This design was run with modified .lib files in place of the original ASAP7 PDK's. Gate delays, capacitances and power were changed (see the excerpt below), so these are not the results of the original ASAP7. The PDK's .lef, .gds and wire RC files are unchanged.

### src/rtl/bottleneck_pass_sched.sv
// Pass sequencer for the residual bottleneck stage: steers the shared weight stream
// to the five conv weight ports, drives the feedback/shortcut selects and tracks adder beats.
module bottleneck_pass_sched #(
    parameter int DATA_WIDTH   = 32,
    parameter int NUM_PASS     = 3,
    parameter int PXL_PER_PASS = 36864,
    parameter int W1_NUM       = 4096,
    parameter int W2_NUM       = 36864,
    parameter int W3_NUM       = 16384,
    parameter int W4_NUM       = 16384,
    parameter int W5_NUM       = 16384,
    localparam int PW          = (NUM_PASS > 1) ? $clog2(NUM_PASS) : 1
) (
    input  logic                  clk,
    input  logic                  reset,
    input  logic                  start,
    output logic                  busy,
    output logic                  done,
    output logic [PW-1:0]         pass_idx,
    input  logic                  valid_weight_in,
    input  logic [DATA_WIDTH-1:0] weight_in,
    output logic                  weight_ready,
    output logic [DATA_WIDTH-1:0] weight_out,
    output logic                  valid_weight_out1,
    output logic                  valid_weight_out2,
    output logic                  valid_weight_out3,
    output logic                  valid_weight_out4,
    output logic                  valid_weight_out5,
    output logic                  src_ready,
    output logic                  sel_feedback,
    output logic                  sel_shortcut,
    input  logic                  valid_add,
    output logic                  last_pass_valid,
    output logic                  err
);

    // state | meaning
    // IDLE  | waiting for start
    // LOAD  | streaming weights to the conv ports of the current pass
    // RUN   | counting adder output beats of the current pass
    // DONE  | one-cycle completion pulse
    typedef enum logic [1:0] {S_IDLE, S_LOAD, S_RUN, S_DONE} state_t;

    localparam int W_MAX_A = (W1_NUM > W2_NUM) ? W1_NUM : W2_NUM;
    localparam int W_MAX_B = (W3_NUM > W4_NUM) ? W3_NUM : W4_NUM;
    localparam int W_MAX_C = (W_MAX_A > W_MAX_B) ? W_MAX_A : W_MAX_B;
    localparam int W_MAX   = (W_MAX_C > W5_NUM) ? W_MAX_C : W5_NUM;
    localparam int WW      = (W_MAX > 1) ? $clog2(W_MAX) : 1;
    localparam int PCW     = (PXL_PER_PASS > 1) ? $clog2(PXL_PER_PASS) : 1;

    localparam logic [PW-1:0]  PASS_LAST = PW'(NUM_PASS - 1);
    localparam logic [PCW-1:0] PCNT_LAST = PCW'(PXL_PER_PASS - 1);

    state_t         state;
    logic [1:0]     ptr;
    logic [WW-1:0]  wcnt;
    logic [PCW-1:0] pcnt;
    logic [2:0]     cur_port;
    logic           last_port;
    logic [WW-1:0]  wlast;
    logic           accept;

    // Pass 0 loads conv1, conv4, conv2, conv3; later passes load conv5, conv2, conv3.
    always_comb begin
        cur_port  = 3'd3;
        last_port = 1'b0;
        if (pass_idx == '0) begin
            last_port = (ptr == 2'd3);
            case (ptr)
                2'd0:    cur_port = 3'd1;
                2'd1:    cur_port = 3'd4;
                2'd2:    cur_port = 3'd2;
                default: cur_port = 3'd3;
            endcase
        end else begin
            last_port = (ptr == 2'd2);
            case (ptr)
                2'd0:    cur_port = 3'd5;
                2'd1:    cur_port = 3'd2;
                default: cur_port = 3'd3;
            endcase
        end
    end

    always_comb begin
        case (cur_port)
            3'd1:    wlast = WW'(W1_NUM - 1);
            3'd2:    wlast = WW'(W2_NUM - 1);
            3'd3:    wlast = WW'(W3_NUM - 1);
            3'd4:    wlast = WW'(W4_NUM - 1);
            default: wlast = WW'(W5_NUM - 1);
        endcase
    end

    assign busy              = (state != S_IDLE);
    assign weight_ready      = (state == S_LOAD);
    assign accept            = valid_weight_in & weight_ready;
    assign weight_out        = weight_in;
    assign valid_weight_out1 = accept & (cur_port == 3'd1);
    assign valid_weight_out2 = accept & (cur_port == 3'd2);
    assign valid_weight_out3 = accept & (cur_port == 3'd3);
    assign valid_weight_out4 = accept & (cur_port == 3'd4);
    assign valid_weight_out5 = accept & (cur_port == 3'd5);
    assign src_ready         = (state == S_RUN) & (pass_idx == '0);
    assign sel_feedback      = (pass_idx != '0);
    assign sel_shortcut      = (pass_idx != '0);
    assign last_pass_valid   = valid_add & (state == S_RUN) & (pass_idx == PASS_LAST);

    always_ff @(posedge clk) begin
        if (reset) begin
            state    <= S_IDLE;
            pass_idx <= '0;
            ptr      <= '0;
            wcnt     <= '0;
            pcnt     <= '0;
            done     <= 1'b0;
            err      <= 1'b0;
        end else begin
            done <= 1'b0;
            // Adder beats are only meaningful in RUN; anywhere else they flag a protocol error.
            if (valid_add && state != S_RUN)
                err <= 1'b1;
            case (state)
                S_IDLE: begin
                    if (start) begin
                        state    <= S_LOAD;
                        pass_idx <= '0;
                        ptr      <= '0;
                        wcnt     <= '0;
                        pcnt     <= '0;
                        err      <= valid_add;
                    end
                end
                S_LOAD: begin
                    if (accept) begin
                        if (wcnt == wlast) begin
                            wcnt <= '0;
                            if (last_port) begin
                                ptr   <= '0;
                                state <= S_RUN;
                            end else begin
                                ptr <= ptr + 2'd1;
                            end
                        end else begin
                            wcnt <= wcnt + WW'(1);
                        end
                    end
                end
                S_RUN: begin
                    if (valid_add) begin
                        if (pcnt == PCNT_LAST) begin
                            pcnt <= '0;
                            if (pass_idx == PASS_LAST) begin
                                state <= S_DONE;
                                done  <= 1'b1;
                            end else begin
                                pass_idx <= pass_idx + PW'(1);
                                state    <= S_LOAD;
                            end
                        end else begin
                            pcnt <= pcnt + PCW'(1);
                        end
                    end
                end
                S_DONE: begin
                    state <= S_IDLE;
                end
                default: state <= S_IDLE;
            endcase
        end
    end

endmodule

### config.mk
export PLATFORM = asap7
export DESIGN_NAME = bottleneck_pass_sched
export DESIGN_NICKNAME = d
export VERILOG_FILES = /design/src/rtl/bottleneck_pass_sched.sv
export SDC_FILE = /design/constraint.sdc
export NUM_CORES = 1
export LEC_CHECK = 0
export BUFFER_PORTS_ARGS = -buffer_cell BUFx2_ASAP7_75t_R
export CELL_PAD_IN_SITES_DETAIL_PLACEMENT = 1
export CELL_PAD_IN_SITES_GLOBAL_PLACEMENT = 1
export CORE_MARGIN = 1.5
export CORE_UTILIZATION = 36
export CORNER = TC
export DETAILED_ROUTE_END_ITERATION = 12
export PLACE_DENSITY = 0.82
export SETUP_SLACK_MARGIN = 20.0
export SKIP_CTS_REPAIR_TIMING = 1
export SLEW_MARGIN = 20
export SYNTH_ARGS = -nofsm -noshare
export SYNTH_HDL_FRONTEND = slang
export SYNTH_SLANG_ARGS = --single-unit
export TC_NLDM_LIB_FILES = /design/modified/asap7sc7p5t_AO_RVT_TT_nldm_211120.lib /design/modified/asap7sc7p5t_INVBUF_RVT_TT_nldm_220122.lib /design/modified/asap7sc7p5t_OA_RVT_TT_nldm_211120.lib /design/modified/asap7sc7p5t_SIMPLE_RVT_TT_nldm_211120.lib /design/modified/asap7sc7p5t_SEQ_RVT_TT_nldm_220123.lib
### constraint.sdc
# times in ps, capacitances in fF
create_clock -name clk -period 425 [get_ports clk]
set_clock_uncertainty 20 [all_clocks]
set_input_delay 85 -clock clk [delete_from_list [all_inputs] [get_ports clk]]
set_output_delay 85 -clock clk [all_outputs]
set_load 1 [all_outputs]
### asap7_excerpts/config.mk
# Excerpt of asap7/config.mk
# A value set with ?= is a default, which the design's own settings replace.
export DONT_USE_CELLS          = *x1p*_ASAP7* *xp*_ASAP7*
export DONT_USE_CELLS          += SDF* ICG*
export PLACE_DENSITY ?= 0.60
export MIN_ROUTING_LAYER       ?= M2
export MIN_CLK_ROUTING_LAYER   ?= M4
export MAX_ROUTING_LAYER       ?= M7
### asap7_excerpts/tech.lef
# Excerpt of asap7/lef/asap7_tech_1x_201209.lef
LAYER M2
  TYPE ROUTING ;
  DIRECTION HORIZONTAL ;
  WIDTH 0.018 ;
  PITCH 0.045 0.036 ;
END M2
LAYER M3
  TYPE ROUTING ;
  DIRECTION VERTICAL ;
  PITCH 0.036 ;
  WIDTH 0.018 ;
END M3
LAYER M4
  TYPE ROUTING ;
  DIRECTION HORIZONTAL ;
  PITCH 0.048 ;
  WIDTH 0.024 ;
END M4
LAYER M5
  TYPE ROUTING ;
  DIRECTION VERTICAL ;
  PITCH 0.048 ;
  WIDTH 0.024 ;
END M5
LAYER M6
  TYPE ROUTING ;
  DIRECTION HORIZONTAL ;
  PITCH 0.064 ;
  WIDTH 0.032 ;
END M6
LAYER M7
  TYPE ROUTING ;
  DIRECTION VERTICAL ;
  PITCH 0.064 ;
  WIDTH 0.032 ;
  TYPE ROUTING ;
  DIRECTION VERTICAL ;
END M7
# Excerpt of asap7/lef/asap7sc7p5t_28_R_1x_220121a.lef
SITE asap7sc7p5t
  CLASS CORE ;
  SIZE 0.054 BY 0.270 ;
END asap7sc7p5t
### asap7_excerpts/setRC.tcl
# Excerpt of asap7/setRC.tcl
# Resistance in kohm and capacitance in fF, per um of wire. Final timing uses extracted values instead.
set_layer_rc -layer M2 -resistance 4.62311E-02 -capacitance 1.84542E-01
set_layer_rc -layer M3 -resistance 3.63251E-02 -capacitance 1.53955E-01
set_layer_rc -layer M4 -resistance 2.03083E-02 -capacitance 1.89434E-01
set_layer_rc -layer M5 -resistance 1.93005E-02 -capacitance 1.71593E-01
set_layer_rc -layer M6 -resistance 1.18619E-02 -capacitance 1.76146E-01
set_layer_rc -layer M7 -resistance 1.25311E-02 -capacitance 1.47030E-01
set_wire_rc -signal -resistance 3.23151E-02 -capacitance 1.73323E-01
set_wire_rc -clock -resistance 5.13971E-02 -capacitance 1.44549E-01
### asap7_excerpts/modified/cells.lib
/* Modified .lib (not the original ASAP7 values) */
/* An excerpt, not the whole library; the values are the modified ones that the flow read. Cells:
   for some kinds of gate, the type with the most total area after synthesis of run 1. Some cells of
   the worst setup path after layout of run 1 are included. Some of that path's arcs have their
   delay table, with only the index points near the path's slews and loads. Of an arc's conditions,
   only those that set its delay on the path are kept. The other tables are samples, cut to their
   first index points. All files have the units and conditions of the first. Other cells, attributes
   and tables are omitted. */
/* /design/modified/asap7sc7p5t_AO_RVT_TT_nldm_211120.lib (modified) */
library (asap7sc7p5t_AO_RVT_TT_nldm_211120) {
  delay_model : table_lookup;
  capacitive_load_unit (1,ff);
  leakage_power_unit : "1pW";
  time_unit : "1ps";
  voltage_unit : "1V";
  input_threshold_pct_fall : 50;
  input_threshold_pct_rise : 50;
  nom_voltage : 0.7;
  output_threshold_pct_fall : 50;
  output_threshold_pct_rise : 50;
  slew_lower_threshold_pct_fall : 10;
  slew_lower_threshold_pct_rise : 10;
  slew_upper_threshold_pct_fall : 90;
  slew_upper_threshold_pct_rise : 90;
  lu_table_template (delay_template_7x7_x1) {
    variable_1 : input_net_transition;
    variable_2 : total_output_net_capacitance;
  }
  cell (AOI211x1_ASAP7_75t_R) {
    area : 0.17496;
    leakage_power () {
      value : 119.526;
    }
    pin (Y) {
      direction : output;
      function : "(!A1 * !B * !C) + (!A2 * !B * !C)";
      max_capacitance : 46.08;
      timing () {
        related_pin : "A1";
        timing_sense : negative_unate;
        timing_type : combinational;
        cell_rise (delay_template_7x7_x1) {
          index_1 ("5, 10");
          index_2 ("0.72, 1.44");
          values ( \
            "12.2223, 16.0829", \
            "13.4211, 17.292" \
          );
        }
      }
    }
    pin (A1) {
      direction : input;
      capacitance : 0.878847;
      rise_capacitance : 0.870296;
      fall_capacitance : 0.878847;
    }
    pin (A2) {
      direction : input;
      capacitance : 0.968412;
      rise_capacitance : 0.951523;
      fall_capacitance : 0.968412;
    }
    pin (B) {
      direction : input;
      capacitance : 0.942319;
      rise_capacitance : 0.92765;
      fall_capacitance : 0.942319;
    }
    pin (C) {
      direction : input;
      capacitance : 1.03168;
      rise_capacitance : 1.03168;
      fall_capacitance : 1.03096;
    }
  }
}
/* /design/modified/asap7sc7p5t_INVBUF_RVT_TT_nldm_220122.lib (modified) */
library (asap7sc7p5t_INVBUF_RVT_TT_nldm_211120) {
  lu_table_template (delay_template_7x7_x1) {
    variable_1 : input_net_transition;
    variable_2 : total_output_net_capacitance;
  }
  power_lut_template (power_template_7x7_x1) {
    variable_1 : input_transition_time;
    variable_2 : total_output_net_capacitance;
  }
  cell (BUFx2_ASAP7_75t_R) {
    area : 0.0729;
    leakage_power () {
      value : 175.99;
    }
    pin (Y) {
      direction : output;
      function : "A";
      max_capacitance : 92.16;
      internal_power () {
        related_pin : "A";
        rise_power (power_template_7x7_x1) {
          index_1 ("5, 10, 20");
          index_2 ("1.44, 2.88, 5.76");
          values ( \
            "0.189434, 0.198493, 0.206674", \
            "0.185461, 0.193768, 0.203032", \
            "0.177191, 0.182494, 0.188442" \
          );
        }
      }
    }
    pin (A) {
      direction : input;
      capacitance : 0.699905;
      rise_capacitance : 0.699905;
      fall_capacitance : 0.699841;
    }
  }
  cell (BUFx3_ASAP7_75t_R) {
    area : 0.08748;
    pin (Y) {
      direction : output;
      function : "A";
      max_capacitance : 92.16;
      timing () {
        related_pin : "A";
        timing_sense : positive_unate;
        timing_type : combinational;
        cell_fall (delay_template_7x7_x1) {
          index_1 ("5, 10, 20");
          index_2 ("1.44, 2.88");
          values ( \
            "24.4601, 27.734", \
            "26.9494, 30.2326", \
            "32.3731, 35.6275" \
          );
        }
      }
    }
    pin (A) {
      direction : input;
      capacitance : 0.824763;
      rise_capacitance : 0.824763;
      fall_capacitance : 0.824731;
    }
  }
  cell (BUFx6f_ASAP7_75t_R) {
    area : 0.1458;
    pin (Y) {
      direction : output;
      function : "A";
      max_capacitance : 184.32;
      timing () {
        related_pin : "A";
        timing_sense : positive_unate;
        timing_type : combinational;
        cell_fall (delay_template_7x7_x1) {
          index_1 ("40, 80");
          index_2 ("5.76, 11.52");
          values ( \
            "43.5154, 49.2465", \
            "56.0266, 61.9968" \
          );
        }
      }
    }
    pin (A) {
      direction : input;
      capacitance : 1.57576;
      rise_capacitance : 1.57421;
      fall_capacitance : 1.57576;
    }
  }
  cell (INVx1_ASAP7_75t_R) {
    area : 0.04374;
    leakage_power () {
      value : 50.6472;
    }
    pin (Y) {
      direction : output;
      function : "!A";
      max_capacitance : 46.08;
      timing () {
        related_pin : "A";
        timing_sense : negative_unate;
        timing_type : combinational;
        cell_rise (delay_template_7x7_x1) {
          index_1 ("5, 10");
          index_2 ("0.72, 1.44, 2.88");
          values ( \
            "6.28551, 8.95554, 14.1737", \
            "7.91642, 10.5705, 15.7547" \
          );
        }
      }
    }
    pin (A) {
      direction : input;
      capacitance : 0.681921;
      rise_capacitance : 0.681921;
      fall_capacitance : 0.681612;
    }
  }
}
/* /design/modified/asap7sc7p5t_OA_RVT_TT_nldm_211120.lib (modified) */
library (asap7sc7p5t_OA_RVT_TT_nldm_211120) {
  lu_table_template (delay_template_7x7_x1) {
    variable_1 : input_net_transition;
    variable_2 : total_output_net_capacitance;
  }
  cell (OA211x2_ASAP7_75t_R) {
    area : 0.11664;
    pin (Y) {
      direction : output;
      function : "(A1 * B * C) + (A2 * B * C)";
      max_capacitance : 92.16;
      timing () {
        related_pin : "B";
        timing_sense : positive_unate;
        timing_type : combinational;
        when : "(A1 * A2 * C)";
        cell_fall (delay_template_7x7_x1) {
          index_1 ("5, 10, 20, 40");
          index_2 ("1.44, 2.88");
          values ( \
            "45.617, 50.8288", \
            "47.886, 53.1415", \
            "52.1765, 57.4067", \
            "62.0461, 67.2071" \
          );
        }
      }
    }
    pin (A1) {
      direction : input;
      capacitance : 0.473449;
      rise_capacitance : 0.468629;
      fall_capacitance : 0.473449;
    }
    pin (A2) {
      direction : input;
      capacitance : 0.501401;
      rise_capacitance : 0.501151;
      fall_capacitance : 0.501401;
    }
    pin (B) {
      direction : input;
      capacitance : 0.381998;
      rise_capacitance : 0.381998;
      fall_capacitance : 0.375923;
    }
    pin (C) {
      direction : input;
      capacitance : 0.39232;
      rise_capacitance : 0.39232;
      fall_capacitance : 0.38398;
    }
  }
  cell (OAI21x1_ASAP7_75t_R) {
    area : 0.11664;
    leakage_power () {
      value : 177.908;
    }
    pin (Y) {
      direction : output;
      function : "(!A1 * !A2) + (!B)";
      max_capacitance : 46.08;
    }
    pin (A1) {
      direction : input;
      capacitance : 1.07903;
      rise_capacitance : 1.07903;
      fall_capacitance : 1.06414;
    }
    pin (A2) {
      direction : input;
      capacitance : 0.923922;
      rise_capacitance : 0.923922;
      fall_capacitance : 0.923849;
    }
    pin (B) {
      direction : input;
      capacitance : 1.21317;
      rise_capacitance : 1.21109;
      fall_capacitance : 1.21317;
    }
  }
}
/* /design/modified/asap7sc7p5t_SIMPLE_RVT_TT_nldm_211120.lib (modified) */
library (asap7sc7p5t_SIMPLE_RVT_TT_nldm_211120) {
  lu_table_template (delay_template_7x7_x1) {
    variable_1 : input_net_transition;
    variable_2 : total_output_net_capacitance;
  }
  power_lut_template (power_template_7x7_x1) {
    variable_1 : input_transition_time;
    variable_2 : total_output_net_capacitance;
  }
  cell (AND3x1_ASAP7_75t_R) {
    area : 0.08748;
    leakage_power () {
      value : 82.6232;
    }
    pin (Y) {
      direction : output;
      function : "(A * B * C)";
      max_capacitance : 46.08;
      internal_power () {
        related_pin : "C";
        rise_power (power_template_7x7_x1) {
          index_1 ("5, 10");
          index_2 ("0.72, 1.44");
          values ( \
            "0.11538, 0.120413", \
            "0.111586, 0.116388" \
          );
        }
      }
    }
    pin (A) {
      direction : input;
      capacitance : 0.84335;
      rise_capacitance : 0.842416;
      fall_capacitance : 0.84335;
    }
    pin (B) {
      direction : input;
      capacitance : 0.790811;
      rise_capacitance : 0.790811;
      fall_capacitance : 0.773774;
    }
    pin (C) {
      direction : input;
      capacitance : 0.789775;
      rise_capacitance : 0.789775;
      fall_capacitance : 0.771166;
    }
  }
  cell (AND3x4_ASAP7_75t_R) {
    area : 0.20412;
    pin (Y) {
      direction : output;
      function : "(A * B * C)";
      max_capacitance : 184.32;
      timing () {
        related_pin : "A";
        timing_sense : positive_unate;
        timing_type : combinational;
        cell_fall (delay_template_7x7_x1) {
          index_1 ("10, 20, 40, 80");
          index_2 ("2.88, 5.76");
          values ( \
            "24.13, 27.4266", \
            "27.633, 30.9173", \
            "34.4095, 37.6791", \
            "44.5811, 48.1456" \
          );
        }
      }
    }
    pin (A) {
      direction : input;
      capacitance : 1.42272;
      rise_capacitance : 1.4207;
      fall_capacitance : 1.42272;
    }
    pin (B) {
      direction : input;
      capacitance : 1.36257;
      rise_capacitance : 1.36257;
      fall_capacitance : 1.31041;
    }
    pin (C) {
      direction : input;
      capacitance : 1.40825;
      rise_capacitance : 1.40825;
      fall_capacitance : 1.35458;
    }
  }
  cell (NAND2x1_ASAP7_75t_R) {
    area : 0.08748;
    leakage_power () {
      value : 67.5143;
    }
    pin (Y) {
      direction : output;
      function : "(!A) + (!B)";
      max_capacitance : 46.08;
      timing () {
        related_pin : "A";
        timing_sense : negative_unate;
        timing_type : combinational;
        cell_rise (delay_template_7x7_x1) {
          index_1 ("5, 10, 20");
          index_2 ("0.72, 1.44");
          values ( \
            "12.3487, 15.8761", \
            "14.3901, 18.0333", \
            "18.7433, 22.3179" \
          );
        }
      }
    }
    pin (A) {
      direction : input;
      capacitance : 0.940674;
      rise_capacitance : 0.940674;
      fall_capacitance : 0.906272;
    }
    pin (B) {
      direction : input;
      capacitance : 0.940814;
      rise_capacitance : 0.939401;
      fall_capacitance : 0.940814;
    }
  }
  cell (NOR2x1_ASAP7_75t_R) {
    area : 0.08748;
    leakage_power () {
      value : 92.731;
    }
    pin (Y) {
      direction : output;
      function : "(!A * !B)";
      max_capacitance : 46.08;
      timing () {
        related_pin : "A";
        timing_sense : negative_unate;
        timing_type : combinational;
        cell_rise (delay_template_7x7_x1) {
          index_1 ("5, 10");
          index_2 ("0.72, 1.44, 2.88");
          values ( \
            "9.49606, 12.3667, 18.0219", \
            "11.0345, 13.9278, 19.6124" \
          );
        }
      }
    }
    pin (A) {
      direction : input;
      capacitance : 1.36185;
      rise_capacitance : 1.31069;
      fall_capacitance : 1.36185;
    }
    pin (B) {
      direction : input;
      capacitance : 1.38336;
      rise_capacitance : 1.38336;
      fall_capacitance : 1.38001;
    }
  }
  cell (OR3x1_ASAP7_75t_R) {
    area : 0.08748;
    leakage_power () {
      value : 113.604;
    }
    pin (Y) {
      direction : output;
      function : "(A) + (B) + (C)";
      max_capacitance : 46.08;
      timing () {
        related_pin : "A";
        timing_sense : positive_unate;
        timing_type : combinational;
        cell_rise (delay_template_7x7_x1) {
          index_1 ("5, 10");
          index_2 ("0.72, 1.44, 2.88");
          values ( \
            "16.0987, 19.8016, 26.8386", \
            "18.1263, 21.8222, 28.8704" \
          );
        }
      }
    }
    pin (A) {
      direction : input;
      capacitance : 0.680235;
      rise_capacitance : 0.680235;
      fall_capacitance : 0.677824;
    }
    pin (B) {
      direction : input;
      capacitance : 0.636021;
      rise_capacitance : 0.623004;
      fall_capacitance : 0.636021;
    }
    pin (C) {
      direction : input;
      capacitance : 0.63635;
      rise_capacitance : 0.622119;
      fall_capacitance : 0.63635;
    }
  }
  cell (XNOR2x2_ASAP7_75t_R) {
    area : 0.16038;
    leakage_power () {
      value : 345.344;
    }
    pin (Y) {
      direction : output;
      function : "(A * B) + (!A * !B)";
      max_capacitance : 92.16;
      timing () {
        related_pin : "A";
        timing_sense : positive_unate;
        timing_type : combinational;
        when : "B";
        cell_rise (delay_template_7x7_x1) {
          index_1 ("5, 10, 20");
          index_2 ("1.44, 2.88");
          values ( \
            "35.974, 42.0451", \
            "37.8707, 43.9411", \
            "41.5639, 47.6141" \
          );
        }
      }
    }
    pin (A) {
      direction : input;
      capacitance : 1.17691;
      rise_capacitance : 1.17176;
      fall_capacitance : 1.17691;
    }
    pin (B) {
      direction : input;
      capacitance : 1.13782;
      rise_capacitance : 1.13782;
      fall_capacitance : 1.01128;
    }
  }
}
/* /design/modified/asap7sc7p5t_SEQ_RVT_TT_nldm_220123.lib (modified) */
library (asap7sc7p5t_SEQ_RVT_TT_nldm_220123) {
  lu_table_template (delay_template_7x7) {
    variable_1 : input_net_transition;
    variable_2 : total_output_net_capacitance;
  }
  power_lut_template (passive_power_template_7x1) {
    variable_1 : input_transition_time;
  }
  cell (DFFHQNx1_ASAP7_75t_R) {
    area : 0.2916;
    leakage_power () {
      value : 229.737;
    }
    pin (QN) {
      direction : output;
      function : "IQN";
      max_capacitance : 46.08;
      timing () {
        related_pin : "CLK";
        timing_sense : non_unate;
        timing_type : rising_edge;
        cell_fall (delay_template_7x7) {
          index_1 ("40, 80");
          index_2 ("2.88, 5.76, 11.52");
          values ( \
            "105.765, 124.661, 156.048", \
            "117.531, 136.439, 167.813" \
          );
        }
      }
    }
    pin (CLK) {
      direction : input;
      capacitance : 0.640894;
      rise_capacitance : 0.64053;
      fall_capacitance : 0.640894;
      internal_power () {
        when : "(!D * !QN)";
        fall_power (passive_power_template_7x1) {
          index_1 ("5, 10, 20");
          values ( \
            "0.70582, 0.701598, 0.694342" \
          );
        }
      }
    }
    pin (D) {
      direction : input;
      capacitance : 0.75441;
      rise_capacitance : 0.75441;
      fall_capacitance : 0.750203;
    }
    ff (IQN,IQNN) {
      clocked_on : "CLK";
      next_state : "!D";
    }
  }
}
Results with the modified .lib:
# Word-level counts from Yosys, hierarchy flattened
# Index checks and enable logic that the tools add are counted.
# Widths: inputs -> output; s select.
dict set report op_classes {
  add_sub_neg 4
  n_eq_ne 22
  muxes 33
  n_bitwise 12
  reduce_logical 14
}
# cell n
set op_table {}
lappend op_table {{$pmux 16 s2} 3}
lappend op_table {{$mux 16} 5}
lappend op_table {{$add 16x1->16 const B} 2}
lappend op_table {{$mux 2} 14}
lappend op_table {{$eq 16x16->1} 1}
lappend op_table {{$eq 16x16->1 const B} 1}
lappend op_table {{$eq 2x2->1 const B} 5}
lappend op_table {{$and 1x1->1} 9}
lappend op_table {{$pmux 3 s3} 1}
lappend op_table {{$ne 2x1->1 const B} 4}
lappend op_table {{$ne 2x2->1 const B} 4}
lappend op_table {{$pmux 2 s2} 2}
lappend op_table {{$pmux 2 s4} 1}
lappend op_table {{$reduce_bool 2->1} 4}
lappend op_table {{$eq 3x2->1 const B} 2}
lappend op_table {{$eq 3x3->1 const B} 2}
lappend op_table {{$logic_not 2->1} 3}
lappend op_table {{$pmux 3 s2} 1}
lappend op_table {{$reduce_and 3->1} 2}
lappend op_table {{$reduce_and 6->1} 1}
lappend op_table {{$mux 1} 5}
lappend op_table {{$reduce_and 5->1} 1}
lappend op_table {{$add 2x1->2 const B} 2}
lappend op_table {{$eq 2x1->1 const B} 2}
lappend op_table {{other kinds (6)} 8}
dict set report totals {
  reg_bits 40
  inputBits 37
  output_inout_bits 47
  elab_cells 92
}

# Depth between registers and ports, before layout
# Gate-level depths: netlist of run 1.
dict set report depth {
  ltp_word 9
  ltp_mapped 7
  ltp_nobuf 7
}

# Worst setup path before layout of run 1
# Ideal clock, no wire load.
dict set report synth_timing {
  path_type {flip-flop to flip-flop}
  start {register wcnt[0]}
  end {register wcnt[15]}
  setup_time_ps 31.0
  arrival_ps 407.2
  required_ps 374.0
  path_slack_ps -33.2
  stages_incl_launch_ff 7
  path_buffers 0
  period_less_slack_ps 458.2
  path_cell_list {DFFHQNx1 > OR3x1 > OR4x1 > OR5x1 > OR3x1 > XOR2x2 > AND3x2}
}
dict set report synth_via {
  elab_chain_cells 4
  word_cells_on_any_way 5
  classes_between {add/sub (1); eq/ne (1); mux (3)}
}
# element line_no
set synth_rtl {}
lappend synth_rtl {{start: declaration} 56} ;# logic [WW-1:0] wcnt;
lappend synth_rtl {{start signal: assignment} 145} ;# wcnt <= wcnt + WW'(1);
lappend synth_rtl {{$add 16x1->16 / $eq 16x16->1 (equally long branches)} {145, 136}}
lappend synth_rtl {{$mux 16 (*)} 136} ;# if (wcnt == wlast) begin
lappend synth_rtl {{$mux 16 (*)} 135} ;# if (accept) begin
lappend synth_rtl {{$pmux 16 s2 (*)} 123} ;# case (state)
# Mark *: on every way between the ends. The rest lies on a longest branch, timed or not. The select of a mux whose other input is x is not followed.
# A chain may end at the register's enable or synchronous reset.

# Final worst setup path of run 1
dict set report layout_timing {
  start {register state[1]}
  end {output port valid_weight_out3}
}
dict set report layout_via {
  elab_chain_cells 3
}
# element line_no
set layout_rtl {}
lappend layout_rtl {{start: declaration} 54} ;# state_t state;
lappend layout_rtl {{start signal: assignment} 111} ;# state <= S_IDLE;
lappend layout_rtl {{start signal: assignment} 126} ;# state <= S_LOAD;
lappend layout_rtl {{start signal: assignment} 140} ;# state <= S_RUN;
lappend layout_rtl {{$eq 2x1->1} 96} ;# assign weight_ready = (state == S_LOAD);
lappend layout_rtl {{$and 1x1->1} 97} ;# assign accept = valid_weight_in & weight_ready;
lappend layout_rtl {{$and 1x1->1} 101} ;# assign valid_weight_out3 = accept & (cur_port == 3'd3);
lappend layout_rtl {{end: declaration} 26} ;# output logic valid_weight_out3,
# Every way passes these cells.

# Cells and area after synthesis of run 1, for the excerpt's cell types
# cell n total_area_um2
set synth_cells_by_type {}
lappend synth_cells_by_type {DFFHQNx1 40 11.664}
lappend synth_cells_by_type {BUFx2 40 2.916}
lappend synth_cells_by_type {AND3x1 24 2.100}
lappend synth_cells_by_type {NAND2x1 15 1.312}
lappend synth_cells_by_type {XNOR2x2 8 1.283}
lappend synth_cells_by_type {INVx1 26 1.137}
lappend synth_cells_by_type {OR3x1 13 1.137}
lappend synth_cells_by_type {AOI211x1 6 1.050}
lappend synth_cells_by_type {NOR2x1 10 0.875}
lappend synth_cells_by_type {OAI21x1 7 0.816}
lappend synth_cells_by_type {OA211x2 3 0.350}
lappend synth_cells_by_type {BUFx3 1 0.087}
lappend synth_cells_by_type {{types not in the excerpt (18)} 82 8.835}
lappend synth_cells_by_type {{all cells} 275 33.563}

# Worst setup path after layout of run 1, arc by arc
# With extracted wires. A load is pins plus wire; the timer also models wire resistance, so a delay can differ from the table's value at that load.
dict set report layout_launch {
  path_type {flip-flop to output port}
  launch_clk_at_ps 93.6
}
# cell arc edges wire_delay_in_ps input_transition_ps fanout output_load_fF cell_delay_ps t_out_ps
set layout_arcs {}
lappend layout_arcs {DFFHQNx1 {CLK -> QN} {rise -> fall} 0.0 69.3 3 4.08 122.1 215.7}
lappend layout_arcs {BUFx6f {A -> Y} {fall -> fall} 0.4 67.3 6 6.51 52.5 268.6}
lappend layout_arcs {AND3x4 {A -> Y} {fall -> fall} 1.0 21.6 7 5.65 31.0 300.6}
lappend layout_arcs {OA211x2 {B -> Y} {fall -> fall} 0.8 16.6 1 0.87 48.6 350.1}
lappend layout_arcs {BUFx3 {A -> Y} {fall -> fall} 0.1 17.4 1 1.23 30.4 380.6}
dict set report layout_path_end {
  arrival_ps 380.7
  required_ps 320.0
  path_slack_ps -60.7
}

Results with the modified .lib:
==> results of run 1 <==
## cells in the final DEF (no fill, tap or decap), drive strengths merged, types with 10 or more instances in the layout
cell type  netlist  layout
DFFHQN          40      40
NAND2           15      15
BUF             41      83
AO21            11      11
NOR2            11      11
OR3             13      13
AND3            25      25
AND2            18      18
INV             26      29
OR4             10      10
## worst register-to-register path, stage by stage (launching register included)
cell and delay [ps]:
DFFHQNx1 104, OR3x1 43, OR4x1 58, OR5x1 64
OR3x1 47, XOR2x2 61, AND3x2 28
## where the power goes
group	switching (W)	leakage, nW	internal [W]	total, W
clock network	0.0000484	0.643	0.0000165	0.0000649
logic	0.000119	41.9	0.000120	0.000239
registers	0.00000535	8.77	0.000149	0.000154
total	0.000172	51.3	0.000285	0.000458
## cells by family (layout without fill, tap and decap cells)
group,after synthesis,count (layout),share of synthesized area
buffers and inverters,67,112,0.123
AO/OA/AOI/OAI,40,43,0.143
flip-flops,40,40,0.348
XOR/XNOR,14,14,0.0669
AND/OR/NAND/NOR,114,114,0.319
## registers in the layout, summed over array words and instances (netlist names)
| name | cells |
|---|---|
| pcnt | 16 |
| state | 2 |
| done | 1 |
| wcnt | 16 |
| pass_idx | 2 |
| err | 1 |
| ptr | 2 |
## cell type report
cell class                 count  area (µm²)  share of cell area
inverter                      26        1.27              0.0303
clock buffer                   5       0.365             0.00871
multi-input combinational    171        19.0               0.453
timing repair buffer          78        7.33               0.175
sequential                    40        11.7               0.279
tap                           70        2.04              0.0488
clock inverter                 3       0.204             0.00488
## layer usage
metal / track usage / vias up / routed length [µm]
M7: 0 / - / 0
M6: 0.00153 / 0 / 1
M5: 0.0229 / 12 / 47
M4: 0.0191 / 88 / 54
M3: 0.0980 / 86 / 396
M2: 0.105 / 1410 / 294
M1: - / 1013 / -
## per-stage QoR
step                      setup TNS, ps  instances  instance area, µm²
final                              -434        393                41.8
after global routing               -605        393                41.8
after CTS                          -735        358                37.1
after detailed placement          -7.90        350                36.6
after global placement            -4.16        350                36.6
after floorplan                   -26.1        275                33.7
## path summary, 6_finish.rpt
check                               end                  start  slack (ps)
hold reg to reg          err$_SDFF_PP0_         err$_SDFF_PP0_          62
setup reg to reg  wcnt[15]$_SDFFE_PP0P_   wcnt[4]$_SDFFE_PP0P_         -18
setup / recovery      valid_weight_out3  state[1]$_SDFFE_PP0P_         -61
hold / removal    pcnt[15]$_SDFFE_PP0P_                  reset          14
==> summary.txt, run 1 <==
Setup path
  – Critical Path Start Type: flip-flop
  – Critical setup path kind: flip-flop to output port
  – Crit path max-delay family: flip-flops
  – Critical path depth in cells: 4
  – Worst Reg-to-Reg Cells: 6
  – WP data required: 320 ps
  – Worst EP arrival: roughly 380 ps
  – Crit path cell chain: BUFx6f > AND3x4 > OA211x2 > BUFx3
  – Crit-path max cell delay: between 100 and 150 ps
  – CP Max Fanout: 7
  – CP Capture Type: output port
  – Worst path slowest cell: DFFHQNx1
  – Buffers & Inverters on Critical Path: 2

Clock network
  – Htree depth: 2
  – TritonCTS buffer count: 5
  – Clock latency on the worst-skew pair: 95 ps
  – CTS clk-pin slew, worst paths: roughly 70 ps
  – Root Driver: BUFx2
  – CTS tree: done
  – Sink Count: 40
  – Bufs on Longest Clock Path: 2

Drt
  – Via density: roughly 6.6
  – DRT iter0 DRCs: 44
  – Post-DRT Antenna Nets: 0
  – Routed len/inst: between 2 and 2.5 µm
  – DR vias: between 2000 and 3000
  – First-pass iteration count of the detailed router: 2
  – DR DRC count: 0
  – WL final: 794 µm

Run
  – Maxcap violations: 0

Placement
  – # port buffers: 19
  – Gp weighted congestion: 0.514
  – Dpl ws: -7.90 ps
  – HPWL after detailed placement: between 500 and 600 µm

Timing
  – F_max: between 2 and 2.5 GHz
  – Setup ws final: -60.7 ps
  – Final period util: 1.14
  – Max Slew Vio Count: 0
  – RSZ-0062 raised after global routing: yes
  – Fin Hold WS: 14.3 ps
  – Final setup violation count: 12
  – Worst Tran Pin Value: ~110 ps
  – Worst slew margin: 0.654
  – Final hold violations: 0
  – Final Critical Period: ~490 ps

Floorplanning
  – FP Rows: 35
  – Die width: about 13 µm
  – Placeable Area: 90.8 µm²
  – Starting Density: 0.370
  – Die ar.: 160 µm²
  – Top-level port count: 84
  – Height of the die: 12.7 µm

Synthesis
  – Synth top cells by count: BUFx2 (40), DFFHQNx1 (40), INVx1 (26)
  – Post-synthesis cell type count: 30
  – Ys Warns: 1
  – Top cell type's share of synthesized area: 0.348
  – Post-Syn Area: approximately 34 µm²
  – Mapped Cells: 275
  – Main synth FF type: DFFHQNx1
  – Yosys top cell by area: DFFHQNx1
  – Sequential fraction of the synthesis area: 0.348
  – Post-synthesis async set-or-reset flop share: 0
  – Synth area leaders: DFFHQNx1 (35%), BUFx2 (8.7%), AND3x1 (6.3%)
  – Syn avg cell area: roughly 0.12 µm²
  – Syn_nets: 312
  – #FFs+latches synth: 40

Finish
  – FILL cells: roughly 570
  – Fraction of layout cells with a size suffix above 1: 0.483
  – Area delta synth->final: 24.6%
  – ANT cells: 0
  – Nets@finish: 359
  – Final core utilization: 0.461

Power and ir drop
  – Leak: roughly 51 nW
  – VDD IR max: about 0.0038 V
  – P per Cell Area: around 11000 nW/µm²
  – Tot Pwr: 0.000458 W

Global route
  – First-pass GRT wire length: 1.09 mm
  – Number of global-route vias before repair: between 2000 and 2500
  – Pin count of the biggest net entering global routing: 25
  – Grt ovf: 0
  – Gr usage total: 0.0503

Worst hold path
  – Worst Hold Depth: 3
  – Class of the tightest hold or removal check: input port to flip-flop

Status
  – Violated checks: negative setup slack
  – Status: finished with violations
Power figures use the tool's default switching activity.
==> run 2: changes to the inputs <==
--- a/config.mk
+++ b/config.mk
@@ -13,6 +13,7 @@
 export CORNER = TC
 export DETAILED_ROUTE_END_ITERATION = 12
 export PLACE_DENSITY = 0.82
+export REMOVE_ABC_BUFFERS = 1
 export SETUP_SLACK_MARGIN = 20.0
 export SKIP_CTS_REPAIR_TIMING = 1
 export SLEW_MARGIN = 20
Results with the modified .lib:
==> summary.txt, run 2 (same netlist as run 1, synthesis figures left out) <==
Placement
  – DP Area: 36.8 µm² (was 36.6 µm²)
  – # port buffers: 19 (unchanged)
  – Gp weighted congestion: 0.522 (was 0.514)
  – HPWL after detailed placement: 578 µm (was 506 µm)

Timing
  – Worst Tran Pin Value: 101 ps (was 111 ps)
  – Final period util: 1.18 (was 1.14)
  – Setup ws final: -75.6 ps (was -60.7 ps)
  – Final hold violations: 0 (unchanged)
  – Final setup violation count: 33 (was 12)
  – Max Slew Vio Count: 0 (unchanged)
  – F_max: 2.00 GHz (was 2.06 GHz)
  – Final Critical Period: 501 ps (was 486 ps)
  – Worst slew margin: 0.684 (was 0.654)
  – RSZ-0062 raised after global routing: yes (unchanged)

Clock network
  – TritonCTS buffer count: 5 (unchanged)
  – Bufs on Longest Clock Path: 2 (unchanged)
  – CTS tree: done (unchanged)
  – Sink Count: 40 (unchanged)
  – Root Driver: BUFx2 (unchanged)
  – Htree depth: 2 (unchanged)
  – CTS clk-pin slew, worst paths: 74 ps (was 69 ps)
  – Clock latency on the worst-skew pair: 96 ps (was 95 ps)

Finish
  – Nets@finish: 360 (was 359)
  – ANT cells: 0 (unchanged)
  – Most common cell after layout, fill and taps aside: BUFx3 (unchanged)
  – Largest registers: pcnt x16, wcnt x16 (unchanged)
  – Final instance area: 42.2 µm² (was 41.8 µm²)
  – Fraction of layout cells with a size suffix above 1: 0.472 (was 0.483)
  – Area delta synth->final: 25.8% (was 24.6%)
  – Most frequent cells in the layout: BUFx3 (53), DFFHQNx1 (40), INVx1 (22), AND3x1 (21), BUFx6f (17) (was BUFx3 (60), DFFHQNx1 (40), AND3x1 (21), INVx1 (20), AND2x2 (17))
  – FILL cells: 580 (was 574)
  – Final core utilization: 0.465 (was 0.461)

Drt
  – Post-DRT Antenna Nets: 0 (unchanged)
  – DRT iter0 DRCs: 64 (was 44)
  – DR DRC count: 0 (unchanged)
  – Routed len/inst: 2.38 µm (was 2.02 µm)
  – DR WL M3: 452 µm (was 396 µm)
  – Via density: 6.76 (was 6.64)
  – M2 Routed Length: 309 µm (was 294 µm)
  – First-pass iteration count of the detailed router: 4 (was 2)
  – WL final: 936 µm (was 794 µm)
  – M4 wire len: 88 µm (was 54 µm)
  – DR vias: 2665 (was 2609)

Setup path
  – R2R Path Start: state[0]$_SDFFE_PP0P_ (was wcnt[4]$_SDFFE_PP0P_)
  – Crit path max-delay family: flip-flops (unchanged)
  – Setup crit start: state[1]$_SDFFE_PP0P_ (unchanged)
  – Buffers & Inverters on Critical Path: 2 (unchanged)
  – Crit-path max cell delay: 130 ps (was 122 ps)
  – Worst EP arrival: 396 ps (was 381 ps)
  – CP Capture Type: output port (unchanged)
  – Worst path slowest cell: DFFHQNx1 (unchanged)
  – CP Max Fanout: 7 (unchanged)
  – Critical Path Start Type: flip-flop (unchanged)
  – Critical setup path kind: flip-flop to output port (unchanged)
  – Crit path cell chain: BUFx6f > AND3x4 > OA211x2 > BUFx3 (unchanged)
  – WP data required: 320 ps (about the same)

Global route
  – Number of global-route vias before repair: 2396 (was 2367)
  – Grt ovf: 0 (unchanged)
  – Gr usage total: 0.0559 (was 0.0503)
  – First-pass GRT wire length: 1.17 mm (was 1.09 mm)
  – Pin count of the biggest net entering global routing: 16 (was 25)

Worst hold path
  – Hold Startpoint: valid_add (was reset)
  – Class of the tightest hold or removal check: input port to flip-flop (unchanged)

Power and ir drop
  – Clock group share of total power: 0.136 (was 0.142)
  – Logic pwr share: 0.537 (was 0.521)
  – Leak: 52.1 nW (was 51.3 nW)
  – Switching share of total power: 0.370 (was 0.377)
  – Seq pwr share: 0.327 (was 0.337)
  – P per Cell Area: 11300 nW/µm² (was 10900 nW/µm²)
  – VDD IR max: 0.00395 V (was 0.00380 V)
  – P_sw: 0.000176 W (was 0.000172 W)
  – Int Pwr: 0.000299 W (was 0.000285 W)

Run
  – Maxcap violations: 0 (unchanged)

Floorplanning
  – Die ar.: 160 µm² (unchanged)
  – FP Rows: 35 (unchanged)
  – Placeable Area: 90.8 µm² (unchanged)
  – Die width: 12.7 µm (unchanged)
  – Height of the die: 12.7 µm (unchanged)
  – Starting Density: 0.370 (unchanged)
  – Top-level port count: 84 (unchanged)

Status
  – Violated checks: negative setup slack (unchanged)
  – Status: finished with violations (unchanged)
-- run 2: cell types whose count changed in the layout (fill, tap and decap cells not counted), moves of 2 or more --
cell,delta
BUFx3,-7
INVx2,-3
INVx1,+2
INVx3,+2
BUFx6f,+7
BUFx2,+3
OA21x2,-3
-- run 2: final timing paths --
check             cells after the start  slack [ps]                    end
hold / removal                        3          15         err$_SDFF_PP0_
setup / recovery                      4         -76      valid_weight_out3
setup reg to reg                      7         -38  wcnt[15]$_SDFFE_PP0P_
hold reg to reg                       1          61  wcnt[11]$_SDFFE_PP0P_
-- run 2: final cells by class --
cell class	instances	area [µm²]	share of cell area
flip-flops and latches	40	11.7	0.276
well taps	70	2.04	0.0483
clock inverters	3	0.204	0.00483
clock buffers	5	0.365	0.00863
repair buffers	82	8.08	0.191
inverters	26	1.24	0.0294
multi-input cells	168	18.6	0.441
-- run 2: tightest hold or removal path, delay by kind of cell --
family | cells | cell delay (ps)
buffers and inverters | 2 | 58
AOI/OAI and AO/OA | 1 | 26
-- run 2: power by group through the flow --
stage / registers, W / logic, W / clock network, W
2_1_floorplan: 0.000172 / 0.000104 / 0
3_3_place_gp: 0.000161 / 0.000163 / 0
5_1_grt: 0.000156 / 0.000264 / 0.0000681
3_5_place_dp: 0.000161 / 0.000164 / 0
6_report: 0.000156 / 0.000255 / 0.0000645
4_1_cts: 0.000154 / 0.000165 / 0.0000647
-- run 2: routing by layer --
layer | vias to the layer above | GRT usage | part of all wire
M1 | 1009 | - | -
M2 | 1436 | 0.115 | 0.33
M3 | 119 | 0.0978 | 0.48
M4 | 65 | 0.0276 | 0.094
M5 | 36 | 0.0183 | 0.048
M6 | 0 | 0.0291 | 0.043
M7 | - | 0 | 0
-- run 2: metrics by stage --
step	total power [W]	hold WS, ps	cells	setup slack [ps]	TNS [ps]
after floorplan	0.000276	54.8	234	-71.9	-944
after global placement	0.000324	63.7	354	-11.4	-11.4
after detailed placement	0.000325	64.6	354	-18.2	-18.2
after CTS	0.000384	-16.6	362	-119	-883
after global routing	0.000488	12.5	394	-85.8	-1118
final	0.000475	14.9	394	-75.6	-807
==> run 3: changes to the inputs <==
--- a/config.mk
+++ b/config.mk
@@ -12,6 +12,7 @@
 export CORE_UTILIZATION = 36
 export CORNER = TC
 export DETAILED_ROUTE_END_ITERATION = 12
+export GPL_TIMING_DRIVEN = 0
 export PLACE_DENSITY = 0.82
 export REMOVE_ABC_BUFFERS = 1
 export SETUP_SLACK_MARGIN = 20.0
Results with the modified .lib:
==> summary.txt, run 3 (same netlist as run 1, synthesis figures left out) <==
Drt
  – M4 wire len: 72 µm (was 88 µm)
  – DR DRC count: 0 (unchanged)
  – DR WL M3: 404 µm (was 452 µm)
  – Routed len/inst: 2.30 µm (was 2.38 µm)
  – DR vias: 2566 (was 2665)
  – WL final: 869 µm (was 936 µm)
  – Post-DRT Antenna Nets: 0 (unchanged)
  – Via density: 6.79 (was 6.76)
  – M2 Routed Length: 305 µm (was 309 µm)
  – First-pass iteration count of the detailed router: 2 (was 4)
  – DRT iter0 DRCs: 43 (was 64)

Placement
  – DP Cell Count: 323 (was 354)
  – # port buffers: 19 (unchanged)
  – Gp weighted congestion: 0.502 (was 0.522)
  – HPWL after detailed placement: 542 µm (was 578 µm)

Setup path
  – CP Max Fanout: 7 (unchanged)
  – Crit path max-delay family: flip-flops (unchanged)
  – Worst path slowest cell: DFFHQNx2 (was DFFHQNx1)
  – Crit-path max cell delay: 136 ps (was 130 ps)
  – Worst EP arrival: 390 ps (was 396 ps)
  – Buffers & Inverters on Critical Path: 2 (unchanged)
  – CP Capture Type: output port (unchanged)
  – Critical setup path kind: flip-flop to output port (unchanged)
  – Critical Path Start Type: flip-flop (unchanged)
  – WP data required: 320 ps (about the same)
  – Crit path cell chain: BUFx6f > AND3x4 > OA211x2 > BUFx3 (unchanged)

Timing
  – Final setup violation count: 32 (was 33)
  – Worst slew margin: 0.633 (was 0.684)
  – Max Slew Vio Count: 0 (unchanged)
  – Setup ws final: -70.3 ps (was -75.6 ps)
  – Final Critical Period: 495 ps (was 501 ps)
  – RSZ-0062 raised after global routing: yes (unchanged)
  – Final period util: 1.17 (was 1.18)
  – Worst Tran Pin Value: 117 ps (was 101 ps)
  – F_max: 2.02 GHz (was 2.00 GHz)
  – Final hold violations: 0 (unchanged)

Clock network
  – CTS clk-pin slew, worst paths: 69 ps (was 74 ps)
  – TritonCTS buffer count: 5 (unchanged)
  – Bufs on Longest Clock Path: 2 (unchanged)
  – Sink Count: 40 (unchanged)
  – CTS tree: done (unchanged)
  – Clock latency on the worst-skew pair: 93 ps (was 96 ps)
  – Root Driver: BUFx2 (unchanged)
  – Htree depth: 2 (unchanged)

Global route
  – Gr usage total: 0.0548 (was 0.0559)
  – Grt ovf: 0 (unchanged)
  – First-pass GRT wire length: 1.15 mm (was 1.17 mm)
  – Pin count of the biggest net entering global routing: 25 (was 16)
  – Number of global-route vias before repair: 2326 (was 2396)

Finish
  – Most common cell after layout, fill and taps aside: BUFx3 (unchanged)
  – Most frequent cells in the layout: BUFx3 (43), DFFHQNx1 (33), INVx1 (23), AND3x1 (22), BUFx2 (18) (was BUFx3 (53), DFFHQNx1 (40), INVx1 (22), AND3x1 (21), BUFx6f (17))
  – Largest registers: pcnt x16, wcnt x16 (unchanged)
  – Layout Cells excl Fill: 378 (was 394)
  – Area delta synth->final: 19.9% (was 25.8%)
  – Fraction of layout cells with a size suffix above 1: 0.468 (was 0.472)
  – Nets@finish: 344 (was 360)
  – ANT cells: 0 (unchanged)
  – Final core utilization: 0.443 (was 0.465)

Floorplanning
  – Starting Density: 0.370 (unchanged)
  – Top-level port count: 84 (unchanged)
  – Die width: 12.7 µm (unchanged)
  – Height of the die: 12.7 µm (unchanged)
  – FP Rows: 35 (unchanged)
  – Die ar.: 160 µm² (unchanged)
  – Placeable Area: 90.8 µm² (unchanged)

Status
  – Violated checks: negative setup slack (unchanged)
  – Status: finished with violations (unchanged)

Worst hold path
  – Class of the tightest hold or removal check: input port to flip-flop (unchanged)

Power and ir drop
  – P per Cell Area: 10900 nW/µm² (was 11300 nW/µm²)
  – Leak: 47.0 nW (was 52.1 nW)
  – VDD IR max: 0.00313 V (was 0.00395 V)

Run
  – Maxcap violations: 0 (unchanged)
run 3: cell count changes in the layout (fill, tap and decap cells not counted), moves of 3 or more:
cell      before  now
DFFHQNx1      40   33
OA21x2         5    8
DFFHQNx2       0    7
BUFx6f        17    7
BUFx2         15   18
BUFx3         53   43
run 3: path summary, 6_finish.rpt:
check	cells after the start	slack, ps	endpoint	from
max	4	-70	valid_weight_out3	state[1]$_SDFFE_PP0P_
min	3	15	err$_SDFF_PP0_	valid_add
max reg2reg	6	-66	wcnt[15]$_SDFFE_PP0P_	state[0]$_SDFFE_PP0P_
min reg2reg	2	62	err$_SDFF_PP0_	err$_SDFF_PP0_
run 3: cell type report:
class	instances	area [µm²]
clock buffer	5	0.365
inverter	26	1.25
timing repair buffer	63	5.73
multi-input combinational	171	18.9
fill	575	50.6
sequential	40	11.8
tap	70	2.04
clock inverter	3	0.204
run 3: where the power goes:
group	switching (W)	leakage [nW]	total, W	internal [W]
Clock	0.0000466	0.643	0.0000633	0.0000167
Combinational	0.000110	37.2	0.000217	0.000107
Sequential	0.00000956	9.14	0.000160	0.000150
run 3: tightest hold or removal path, cell delays in order:
cell    delay (ps)
BUFx2           22
BUFx2           34
AO32x1          24
run 3: per-layer routing:
layer | vias up | global-route usage | share of wire
M1 | 983 | - | -
M2 | 1385 | 0.110 | 0.35
M3 | 95 | 0.0991 | 0.46
M4 | 67 | 0.0249 | 0.083
M5 | 36 | 0.0188 | 0.052
M6 | 0 | 0.0291 | 0.047
M7 | - | 0 | 0
run 3: metrics by stage:
stage	power (W)	setup slack, ps	hold WS (ps)	TNS, ps	area (µm²)
2_1_floorplan	0.000276	-71.9	54.8	-944	30.6
3_3_place_gp	0.000302	-97.9	62.3	-2161	34.0
3_5_place_dp	0.000303	-101	63.5	-2193	34.0
4_1_cts	0.000361	-163	-14.1	-3762	34.6
5_1_grt	0.000452	-79.7	12.6	-1152	40.3
6_report	0.000440	-70.3	15.0	-910	40.3
